===== src/rtl/cursor_control_gen.sv =====
// Board cursor / selection controller. Conditions five raw buttons
// (2-flop sync, debounce, press edge, hold-to-repeat), moves the cursor on a
// BOARD_W x BOARD_H board (clamp or wrap) and hands a from/to move to
// game_logic over a req/ack handshake.
//
// Auto-repeat FSM, one per direction
//   state        | meaning
//   RPT_IDLE     | debounced level low, waiting for a press
//   RPT_DELAY    | held, counting down to the first auto-repeat
//   RPT_REPEAT   | held, stepping every REPEAT_RATE cycles
//
// Selection FSM
//   state        | meaning
//   SEL_IDLE     | nothing selected
//   SEL_SELECTED | source square captured in sel_loc, sel_valid=1
//   SEL_PENDING  | move_req raised, waiting for move_ack
module cursor_control_gen #(
  parameter int BOARD_W         = 8,
  parameter int BOARD_H         = 8,
  parameter int LOC_W           = 6,
  parameter int CURSOR_INIT     = 0,
  parameter int DEBOUNCE_CYCLES = 500000,
  parameter int REPEAT_DELAY    = 25000000,
  parameter int REPEAT_RATE     = 5000000,
  parameter int WRAP            = 0
) (
  input  logic             clk,
  input  logic             rst,
  input  logic             in_btn_up,
  input  logic             in_btn_down,
  input  logic             in_btn_left,
  input  logic             in_btn_right,
  input  logic             in_selected,
  input  logic             move_ack,
  output logic [LOC_W-1:0] location,
  output logic [LOC_W-1:0] sel_loc,
  output logic             sel_valid,
  output logic             move_req,
  output logic [LOC_W-1:0] move_from,
  output logic [LOC_W-1:0] move_to
);

  localparam int NB      = 5;
  localparam int ND      = 4;
  localparam int B_UP    = 0;
  localparam int B_DOWN  = 1;
  localparam int B_LEFT  = 2;
  localparam int B_RIGHT = 3;
  localparam int B_SEL   = 4;
  localparam int DB_W    = $clog2(DEBOUNCE_CYCLES) + 1;
  localparam int RPT_MAX = (REPEAT_DELAY > REPEAT_RATE) ? REPEAT_DELAY : REPEAT_RATE;
  localparam int TMR_W   = $clog2(RPT_MAX) + 1;

  localparam logic [DB_W-1:0]  DB_LAST  = DB_W'(DEBOUNCE_CYCLES - 1);
  localparam logic [TMR_W-1:0] DELAY_LD = TMR_W'(REPEAT_DELAY - 1);
  localparam logic [TMR_W-1:0] RATE_LD  = TMR_W'(REPEAT_RATE - 1);
  localparam logic [LOC_W-1:0] COLS     = LOC_W'(BOARD_W);
  localparam logic [LOC_W-1:0] LAST_COL = LOC_W'(BOARD_W - 1);
  localparam logic [LOC_W-1:0] LAST_ROW = LOC_W'(BOARD_H - 1);
  localparam logic [LOC_W-1:0] ROW_SPAN = LOC_W'((BOARD_H - 1) * BOARD_W);
  localparam logic [LOC_W-1:0] LOC_INIT = LOC_W'(CURSOR_INIT);

  typedef enum logic [1:0] {RPT_IDLE, RPT_DELAY, RPT_REPEAT} rpt_state_e;
  typedef enum logic [1:0] {SEL_IDLE, SEL_SELECTED, SEL_PENDING} sel_state_e;

  logic [NB-1:0]    btn_raw, press;
  logic [NB-1:0]    sync1_q, sync1_d, sync2_q, sync2_d;
  logic [NB-1:0]    db_q, db_d, db_prev_q, db_prev_d;
  logic [DB_W-1:0]  db_cnt_q [NB];
  logic [DB_W-1:0]  db_cnt_d [NB];
  rpt_state_e       rpt_state_q [ND];
  rpt_state_e       rpt_state_d [ND];
  logic [TMR_W-1:0] rpt_tmr_q [ND];
  logic [TMR_W-1:0] rpt_tmr_d [ND];
  logic [ND-1:0]    step;
  logic [LOC_W-1:0] loc_q, loc_d, row, col;
  sel_state_e       sel_state_q, sel_state_d;
  logic [LOC_W-1:0] sel_loc_q, sel_loc_d, move_from_q, move_from_d, move_to_q, move_to_d;
  logic             sel_valid_q, sel_valid_d, move_req_q, move_req_d;

  assign btn_raw = {in_selected, in_btn_right, in_btn_left, in_btn_down, in_btn_up};

  // Sync + debounce: level flips only after DEBOUNCE_CYCLES straight mismatches.
  always_comb begin
    sync1_d   = btn_raw;
    sync2_d   = sync1_q;
    db_prev_d = db_q;
    db_d      = db_q;
    for (int i = 0; i < NB; i++) begin
      db_cnt_d[i] = '0;
      if (sync2_q[i] != db_q[i]) begin
        if (db_cnt_q[i] == DB_LAST) db_d[i] = sync2_q[i];
        else                        db_cnt_d[i] = db_cnt_q[i] + DB_W'(1);
      end
    end
  end

  assign press = db_q & ~db_prev_q;

  // Per-direction hold-to-repeat; timers count down to a terminal count of zero.
  always_comb begin
    for (int i = 0; i < ND; i++) begin
      rpt_state_d[i] = rpt_state_q[i];
      rpt_tmr_d[i]   = rpt_tmr_q[i];
      step[i]        = 1'b0;
      case (rpt_state_q[i])
        RPT_IDLE: begin
          if (press[i]) begin
            step[i]        = 1'b1;
            rpt_state_d[i] = RPT_DELAY;
            rpt_tmr_d[i]   = DELAY_LD;
          end
        end
        RPT_DELAY, RPT_REPEAT: begin
          if (!db_q[i]) begin
            rpt_state_d[i] = RPT_IDLE;
            rpt_tmr_d[i]   = '0;
          end else if (rpt_tmr_q[i] == '0) begin
            step[i]        = 1'b1;
            rpt_state_d[i] = RPT_REPEAT;
            rpt_tmr_d[i]   = RATE_LD;
          end else begin
            rpt_tmr_d[i] = rpt_tmr_q[i] - TMR_W'(1);
          end
        end
        default: begin
          rpt_state_d[i] = RPT_IDLE;
          rpt_tmr_d[i]   = '0;
        end
      endcase
    end
  end

  // Cursor move; the if-chain order is the up > down > left > right priority.
  always_comb begin
    row   = loc_q / COLS;
    col   = loc_q % COLS;
    loc_d = loc_q;
    if (step[B_UP]) begin
      if (row != '0)                loc_d = loc_q - COLS;
      else if (WRAP != 0)           loc_d = loc_q + ROW_SPAN;
    end else if (step[B_DOWN]) begin
      if (row != LAST_ROW)          loc_d = loc_q + COLS;
      else if (WRAP != 0)           loc_d = col;
    end else if (step[B_LEFT]) begin
      if (col != '0)                loc_d = loc_q - LOC_W'(1);
      else if (WRAP != 0)           loc_d = loc_q + LAST_COL;
    end else if (step[B_RIGHT]) begin
      if (col != LAST_COL)          loc_d = loc_q + LOC_W'(1);
      else if (WRAP != 0)           loc_d = loc_q - LAST_COL;
    end
  end

  // Selection / move handshake; uses the pre-step cursor location.
  always_comb begin
    sel_state_d = sel_state_q;
    sel_loc_d   = sel_loc_q;
    sel_valid_d = sel_valid_q;
    move_req_d  = move_req_q;
    move_from_d = move_from_q;
    move_to_d   = move_to_q;
    case (sel_state_q)
      SEL_IDLE: begin
        if (press[B_SEL]) begin
          sel_loc_d   = loc_q;
          sel_valid_d = 1'b1;
          sel_state_d = SEL_SELECTED;
        end
      end
      SEL_SELECTED: begin
        if (press[B_SEL]) begin
          if (loc_q == sel_loc_q) begin
            sel_valid_d = 1'b0;
            sel_state_d = SEL_IDLE;
          end else begin
            move_from_d = sel_loc_q;
            move_to_d   = loc_q;
            move_req_d  = 1'b1;
            sel_state_d = SEL_PENDING;
          end
        end
      end
      SEL_PENDING: begin
        if (move_ack) begin
          move_req_d  = 1'b0;
          sel_valid_d = 1'b0;
          sel_state_d = SEL_IDLE;
        end
      end
      default: sel_state_d = SEL_IDLE;
    endcase
  end

  // State registers with synchronous reset.
  always_ff @(posedge clk) begin
    if (rst) begin
      sync1_q     <= '0;
      sync2_q     <= '0;
      db_q        <= '0;
      db_prev_q   <= '0;
      for (int i = 0; i < NB; i++) db_cnt_q[i] <= '0;
      for (int i = 0; i < ND; i++) begin
        rpt_state_q[i] <= RPT_IDLE;
        rpt_tmr_q[i]   <= '0;
      end
      loc_q       <= LOC_INIT;
      sel_state_q <= SEL_IDLE;
      sel_loc_q   <= '0;
      sel_valid_q <= 1'b0;
      move_req_q  <= 1'b0;
      move_from_q <= '0;
      move_to_q   <= '0;
    end else begin
      sync1_q     <= sync1_d;
      sync2_q     <= sync2_d;
      db_q        <= db_d;
      db_prev_q   <= db_prev_d;
      for (int i = 0; i < NB; i++) db_cnt_q[i] <= db_cnt_d[i];
      for (int i = 0; i < ND; i++) begin
        rpt_state_q[i] <= rpt_state_d[i];
        rpt_tmr_q[i]   <= rpt_tmr_d[i];
      end
      loc_q       <= loc_d;
      sel_state_q <= sel_state_d;
      sel_loc_q   <= sel_loc_d;
      sel_valid_q <= sel_valid_d;
      move_req_q  <= move_req_d;
      move_from_q <= move_from_d;
      move_to_q   <= move_to_d;
    end
  end

  assign location  = loc_q;
  assign sel_loc   = sel_loc_q;
  assign sel_valid = sel_valid_q;
  assign move_req  = move_req_q;
  assign move_from = move_from_q;
  assign move_to   = move_to_q;

endmodule


===== config.mk =====
export PLATFORM = asap7
export DESIGN_NAME = cursor_control_gen
export DESIGN_NICKNAME = d
export VERILOG_FILES = /design/src/rtl/cursor_control_gen.sv
export SDC_FILE = /design/constraint.sdc
export NUM_CORES = 1
export LEC_CHECK = 0
export BUFFER_PORTS_ARGS = -buffer_cell BUFx2_ASAP7_75t_R
export CAP_MARGIN = 0
export CORE_MARGIN = 1
export CORE_UTILIZATION = 50
export CORNER = TC
export CTS_BUF_LIST = BUFx8_ASAP7_75t_R BUFx16f_ASAP7_75t_R
export DETAILED_ROUTE_END_ITERATION = 8
export PLACE_DENSITY = 0.68
export SYNTH_ARGS = -nofsm -noshare
export SYNTH_HDL_FRONTEND = slang
export SYNTH_SLANG_ARGS = --single-unit

===== constraint.sdc =====
# times in ps, capacitances in fF
create_clock -name clk -period 595 [get_ports clk]
set_input_delay 89.25 -clock clk [delete_from_list [all_inputs] [get_ports clk]]
set_output_delay 89.25 -clock clk [all_outputs]
set_load 2 [all_outputs]

# After elaboration in Yosys (flattened, before gate mapping)
# Memory sizes are Yosys's and may differ from the RTL's.
# Index checks and enable logic that the tools add are counted.
# op_classes
muxes	95
magnitude_cmp	0
add_sub_neg	13
bitwise_logic	16
shifts	0
eq_ne	31
n_reduce_logical	30
multipliers	0
n_div	0
# ops
cell	n
two-way mux 26 bit	16
two-way mux 20 bit	15
one-hot mux 26 bit (2 select lines)	4
logical NOT 26 bit	4
subtractor 26 x 1 -> 26 bit, second input constant	4
adder 20 x 1 -> 20 bit, second input constant	5
== test 20 x 19 -> 1 bit, second input constant	5
two-way mux 6 bit	8
two-way mux 2 bit	20
two-way mux 1 bit	21
one-hot mux 2 bit (2 select lines)	4
OR 1 bit	13
AND reduction 2 bit	6
nonzero test 6 bit	2
== test 2 x 1 -> 1 bit, second input constant	5
== test 2 bit, second input constant	5
logical NOT 2 bit	5
inequality test 2 bit, second input constant	5
one-hot mux 1 bit (2 select lines)	5
AND reduction 5 bit	2
nonzero test 4 bit	2
OR reduction 2 bit	4
adder 6 x 1 -> 6 bit, second input constant	1
adder 6 x 4 -> 6 bit, second input constant	1
other kinds (17)	23
# word_totals
output_inout_bits	26
romBits	0
n_memories	3
register_bits	48
in_bits	8
ramBits	212
word_cells	203
latchBits	0
# memory_table
name	depth	width	read_ports	rd_clocked_by_memory_dff	write_ports	line	text
rpt_tmr_q	4	26	4	0	4	73	logic [TMR_W-1:0] rpt_tmr_q [ND];
db_cnt_q	5	20	5	0	5	69	logic [DB_W-1:0] db_cnt_q [NB];
rpt_state_q	4	2	4	0	4	71	rpt_state_e rpt_state_q [ND];

# Logic depth before layout (Yosys ltp)
# An unclocked memory read counts as a cell.
# depth
depth_word	9
ltp_mapped	11
depth_no_buf	11

# Worst setup path before layout
# No wires, ideal clock.
# synth_timing
kind	reg2reg
startpoint	memory rpt_tmr_q[2][22] in the netlist's numbering
endpoint	register loc_q[4] (netlist: location[4])
stages_incl_launch_ff	12
required_time_ps	574.8
path_slack_ps	150.7
synth_period_minus_slack_ps	444.3
n_path_buf	0
setup_time_ps	20.2
arrival_time_ps	424.1
path_cell_list	DFFHQNx1 -> AND4x1 -> AND5x1 -> AND5x1 -> NOR2x1 -> INVx1 -> FAx1 -> OA211x2 -> AO21x1 -> AO22x1 -> XNOR2x2 -> OA211x2
# synth_rtl
item	line	text
start: declaration	73	
end signal: assignment	223	loc_q <= loc_d;
end: declaration	76	logic [LOC_W-1:0] loc_q, loc_d, row, col;

==> impl_results.md <==
- Run status: completed
- Most frequent cell after synthesis: DFFHQNx1
- CTS tree: done
- Crit. End Element: flip-flop
- Hpwl dp: 2.02 mm
- Post-CTS Resized: 0
- Die height: 21.3 um
- Share of cells above drive strength 1: 25.4%
- Synth top area cells: DFFHQNx1 (41%), AND3x1 (7.0%), NAND2x1 (5.1%), OA21x2 (4.6%), AO21x1 (4.0%)
- Peak VDD IR: 0.00190 V
- First-pass GRT wire length: 5.10 mm
- Area of the multi-input gates: 100 sq um
- Largest net degree at the start of global routing: 52
- Syn nets: 1430
- Finished Layout Cells: 1584
- Grt ovf: 0
- Critical Path RT: 668 ps
- Sequential area share after synthesis: 40.9%
- H-tree lvl count: 1
- Worst reg2reg path startpoint: rpt_tmr_q[2][22]
- R2R depth: 11
- # clock sinks: 260
- Avg Inst Size Synth: 0.130 sq um
- Starting density of the core: 50.3%
- Post-CTS Hold Buffers: 0
- Register area: 75.8 sq um
- Aggregate global-route resource usage: 8.03%
- Die ar.: 452 sq um
- Commonest cells post-synth: DFFHQNx1 (260), AND3x1 (149), INVx1 (115), NAND2x1 (109), AO21x1 (85)
- Syn Inst Count: 1421
- Final clock period utilization by the worst path: 78.9%
- Area leader, netlist: DFFHQNx1
- DRC: 0
- Hold Path Depth: 2
- Gpl congestion: 0.533
- Final setup violating endpoints: 0
- Post-layout nets: 1439
- Type of the worst setup path: flip-flop to flip-flop
- Worst slew margin: 30.0%
- Die Wd: 21.3 um
- Area of placed instances: 188 sq um
- Setup TNS Final: 0 ps
- Number of port buffers: 33
- Lkg Pwr: 202 nW
- Type of origin of the critical path: flip-flop
- RSZ-0062 raised after global routing: no
- Pins Over Slew Limit: 0
- Number of buffers and inverters on the critical path: 1
- PD cells: 4680 nW/um^2
- Yosys reg bits: 260
- # IOs: 34
- Post-DRT Antenna Nets: 0
- Count of cell types in the netlist: 33
- Slew @ Worst Pin: 224 ps
- Diode count: 0
- Vias per cell: 7.79
- Worst path arrival time: 542 ps
- Worst skew pair latency: 85 ps
- Peak Freq: 2130 MHz
- Drt initial violations: 282
- Critical-path cell list: AND4x1, AND5x1, AND5x1, NOR2x1, INVx1, FAx1, OA211x2, AO21x1, AO22x1, XNOR2x2, OA211x2
- Core area: 369 sq um
- Placement Setup Slack: 122 ps
- Crit path from: rpt_tmr_q[2][22]
- WP depth: 11
- Critical Path Fanout Max: 5
- Number of max-cap violations: 0
- Dominant synthesized flop cell: DFFHQNx1
- Number of global-route vias before repair: 11200
- Critical path's top delay family: simple AND/OR/NAND/NOR gates
- Setup ws final: 126 ps
- Post-synth ARST share: 0%
- Fin util: 52.8%
- # rows: 71
- Fin Clk Skew: 6.05 ps
- Drt wl/cell: 1.94 um
- Synth top area share: 40.9%
- FILL cells: 1859
- CTS max path bufs: 3
- Total Wirelength: 3.08 mm
- Synthesis Warnings: 2
- Min-delay src: in_btn_down
- Area Growth Syn to Fin: 4.91%
- Post-CTS repair timing setup buffer count: 0
- Final hold viol count: 0
- Crit path time final: 469 ps
- Clock root buffer: BUFx8
- CP peak stage delay: 71 ps
- Slowest cell on crit path: DFFHQNx1
- Hold crit path type: input pin to flip-flop
- Worst-path clk slew: 15 ps
- Cell area after synthesis: 185 sq um
- Num CTS Buffers: 31
- Via count: 12300
- Final Cell Area: 194 sq um
- Dpl cells: 1539
- Drt pass-1 iters: 4
placed cells by master (no fill, tap or decap), types with 48 or more instances in the layout:
master / count
NOR2x1: 73
NAND2x1: 109
INVx1: 123
AND4x1: 64
AND3x1: 149
DFFHQNx1: 260
AND2x2: 62
OA211x2: 52
OAI21x1: 48
OR3x1: 56
AO21x1: 85
OA21x2: 83
power breakdown:
part	switching, mW	internal (mW)	total [mW]
combinational	0.00935	0.00357	0.0131
sequential	0.00104	0.521	0.522
clock	0.174	0.201	0.375
total	0.185	0.725	0.910
cell families after synthesis:
logic type	count (synthesis)	synth area share, %
simple gates	601	29.8
fa+ha+maj	1	0.110
xor+xnor	57	4.93
buf+inv	175	5.07
flops	260	40.9
compound gates	327	19.2
through the flow:
step	hold WS [ps]	total power, mW
4_1_cts	18.4	0.917
6_report	22.7	0.910
5_1_grt	16.6	0.932
2_1_floorplan	48.9	0.549
3_3_place_gp	49.9	0.551
3_5_place_dp	49.2	0.551
worst register-to-register path: cells and delay by family, from the launching register on:
family,cells,stage delay [ps]
fa+ha+maj,1,34
compound gates,4,122
flops,1,71
buf+inv,1,33
simple gates,4,168
xor+xnor,1,29
state kept, by name, indices dropped and copies added (netlist names):
signal,count
sync2_q,5
sync1_q,5
sel_valid,1
db_prev_d,5
rpt_state_q,8
db_cnt_q,100
location,6
rpt_tmr_q,104
db_prev_q,5
sel_state_q,2
move_from,6
move_to,6
move_req,1
sel_loc,6
cell type report:
cell class | count | share of cell area (%)
Multi-Input combinational cell | 986 | 51.5
Sequential cell | 260 | 39.0
Clock buffer | 35 | 3.15
Inverter | 115 | 2.59
Tap cell | 142 | 2.13
Timing Repair Buffer | 36 | 1.41
Clock inverter | 10 | 0.232
path summary, 6_finish.rpt:
| path | to | slack [ps] |
|---|---|---|
| worst max register to register | location[4] | 126 |
| worst min register to register | sync2_q[3] | 46 |
| worst max-delay path | location[4] | 126 |
| worst min-delay path | sync1_q[1] | 23 |
layer usage:
metal  track usage (%)  share of wire [%]  vias to the layer above  wire length [um]
M7                   0                  0                        -                 0
M2                20.0                 43                     6825              1330
M3                16.0                 48                      454              1480
M5                1.50                2.3                        0                71
M4                1.64                6.4                       61               197
M1                   -                  -                     5005                 -
M6                   0                  0                        0                 0
(Power assumes the default switching activity.)
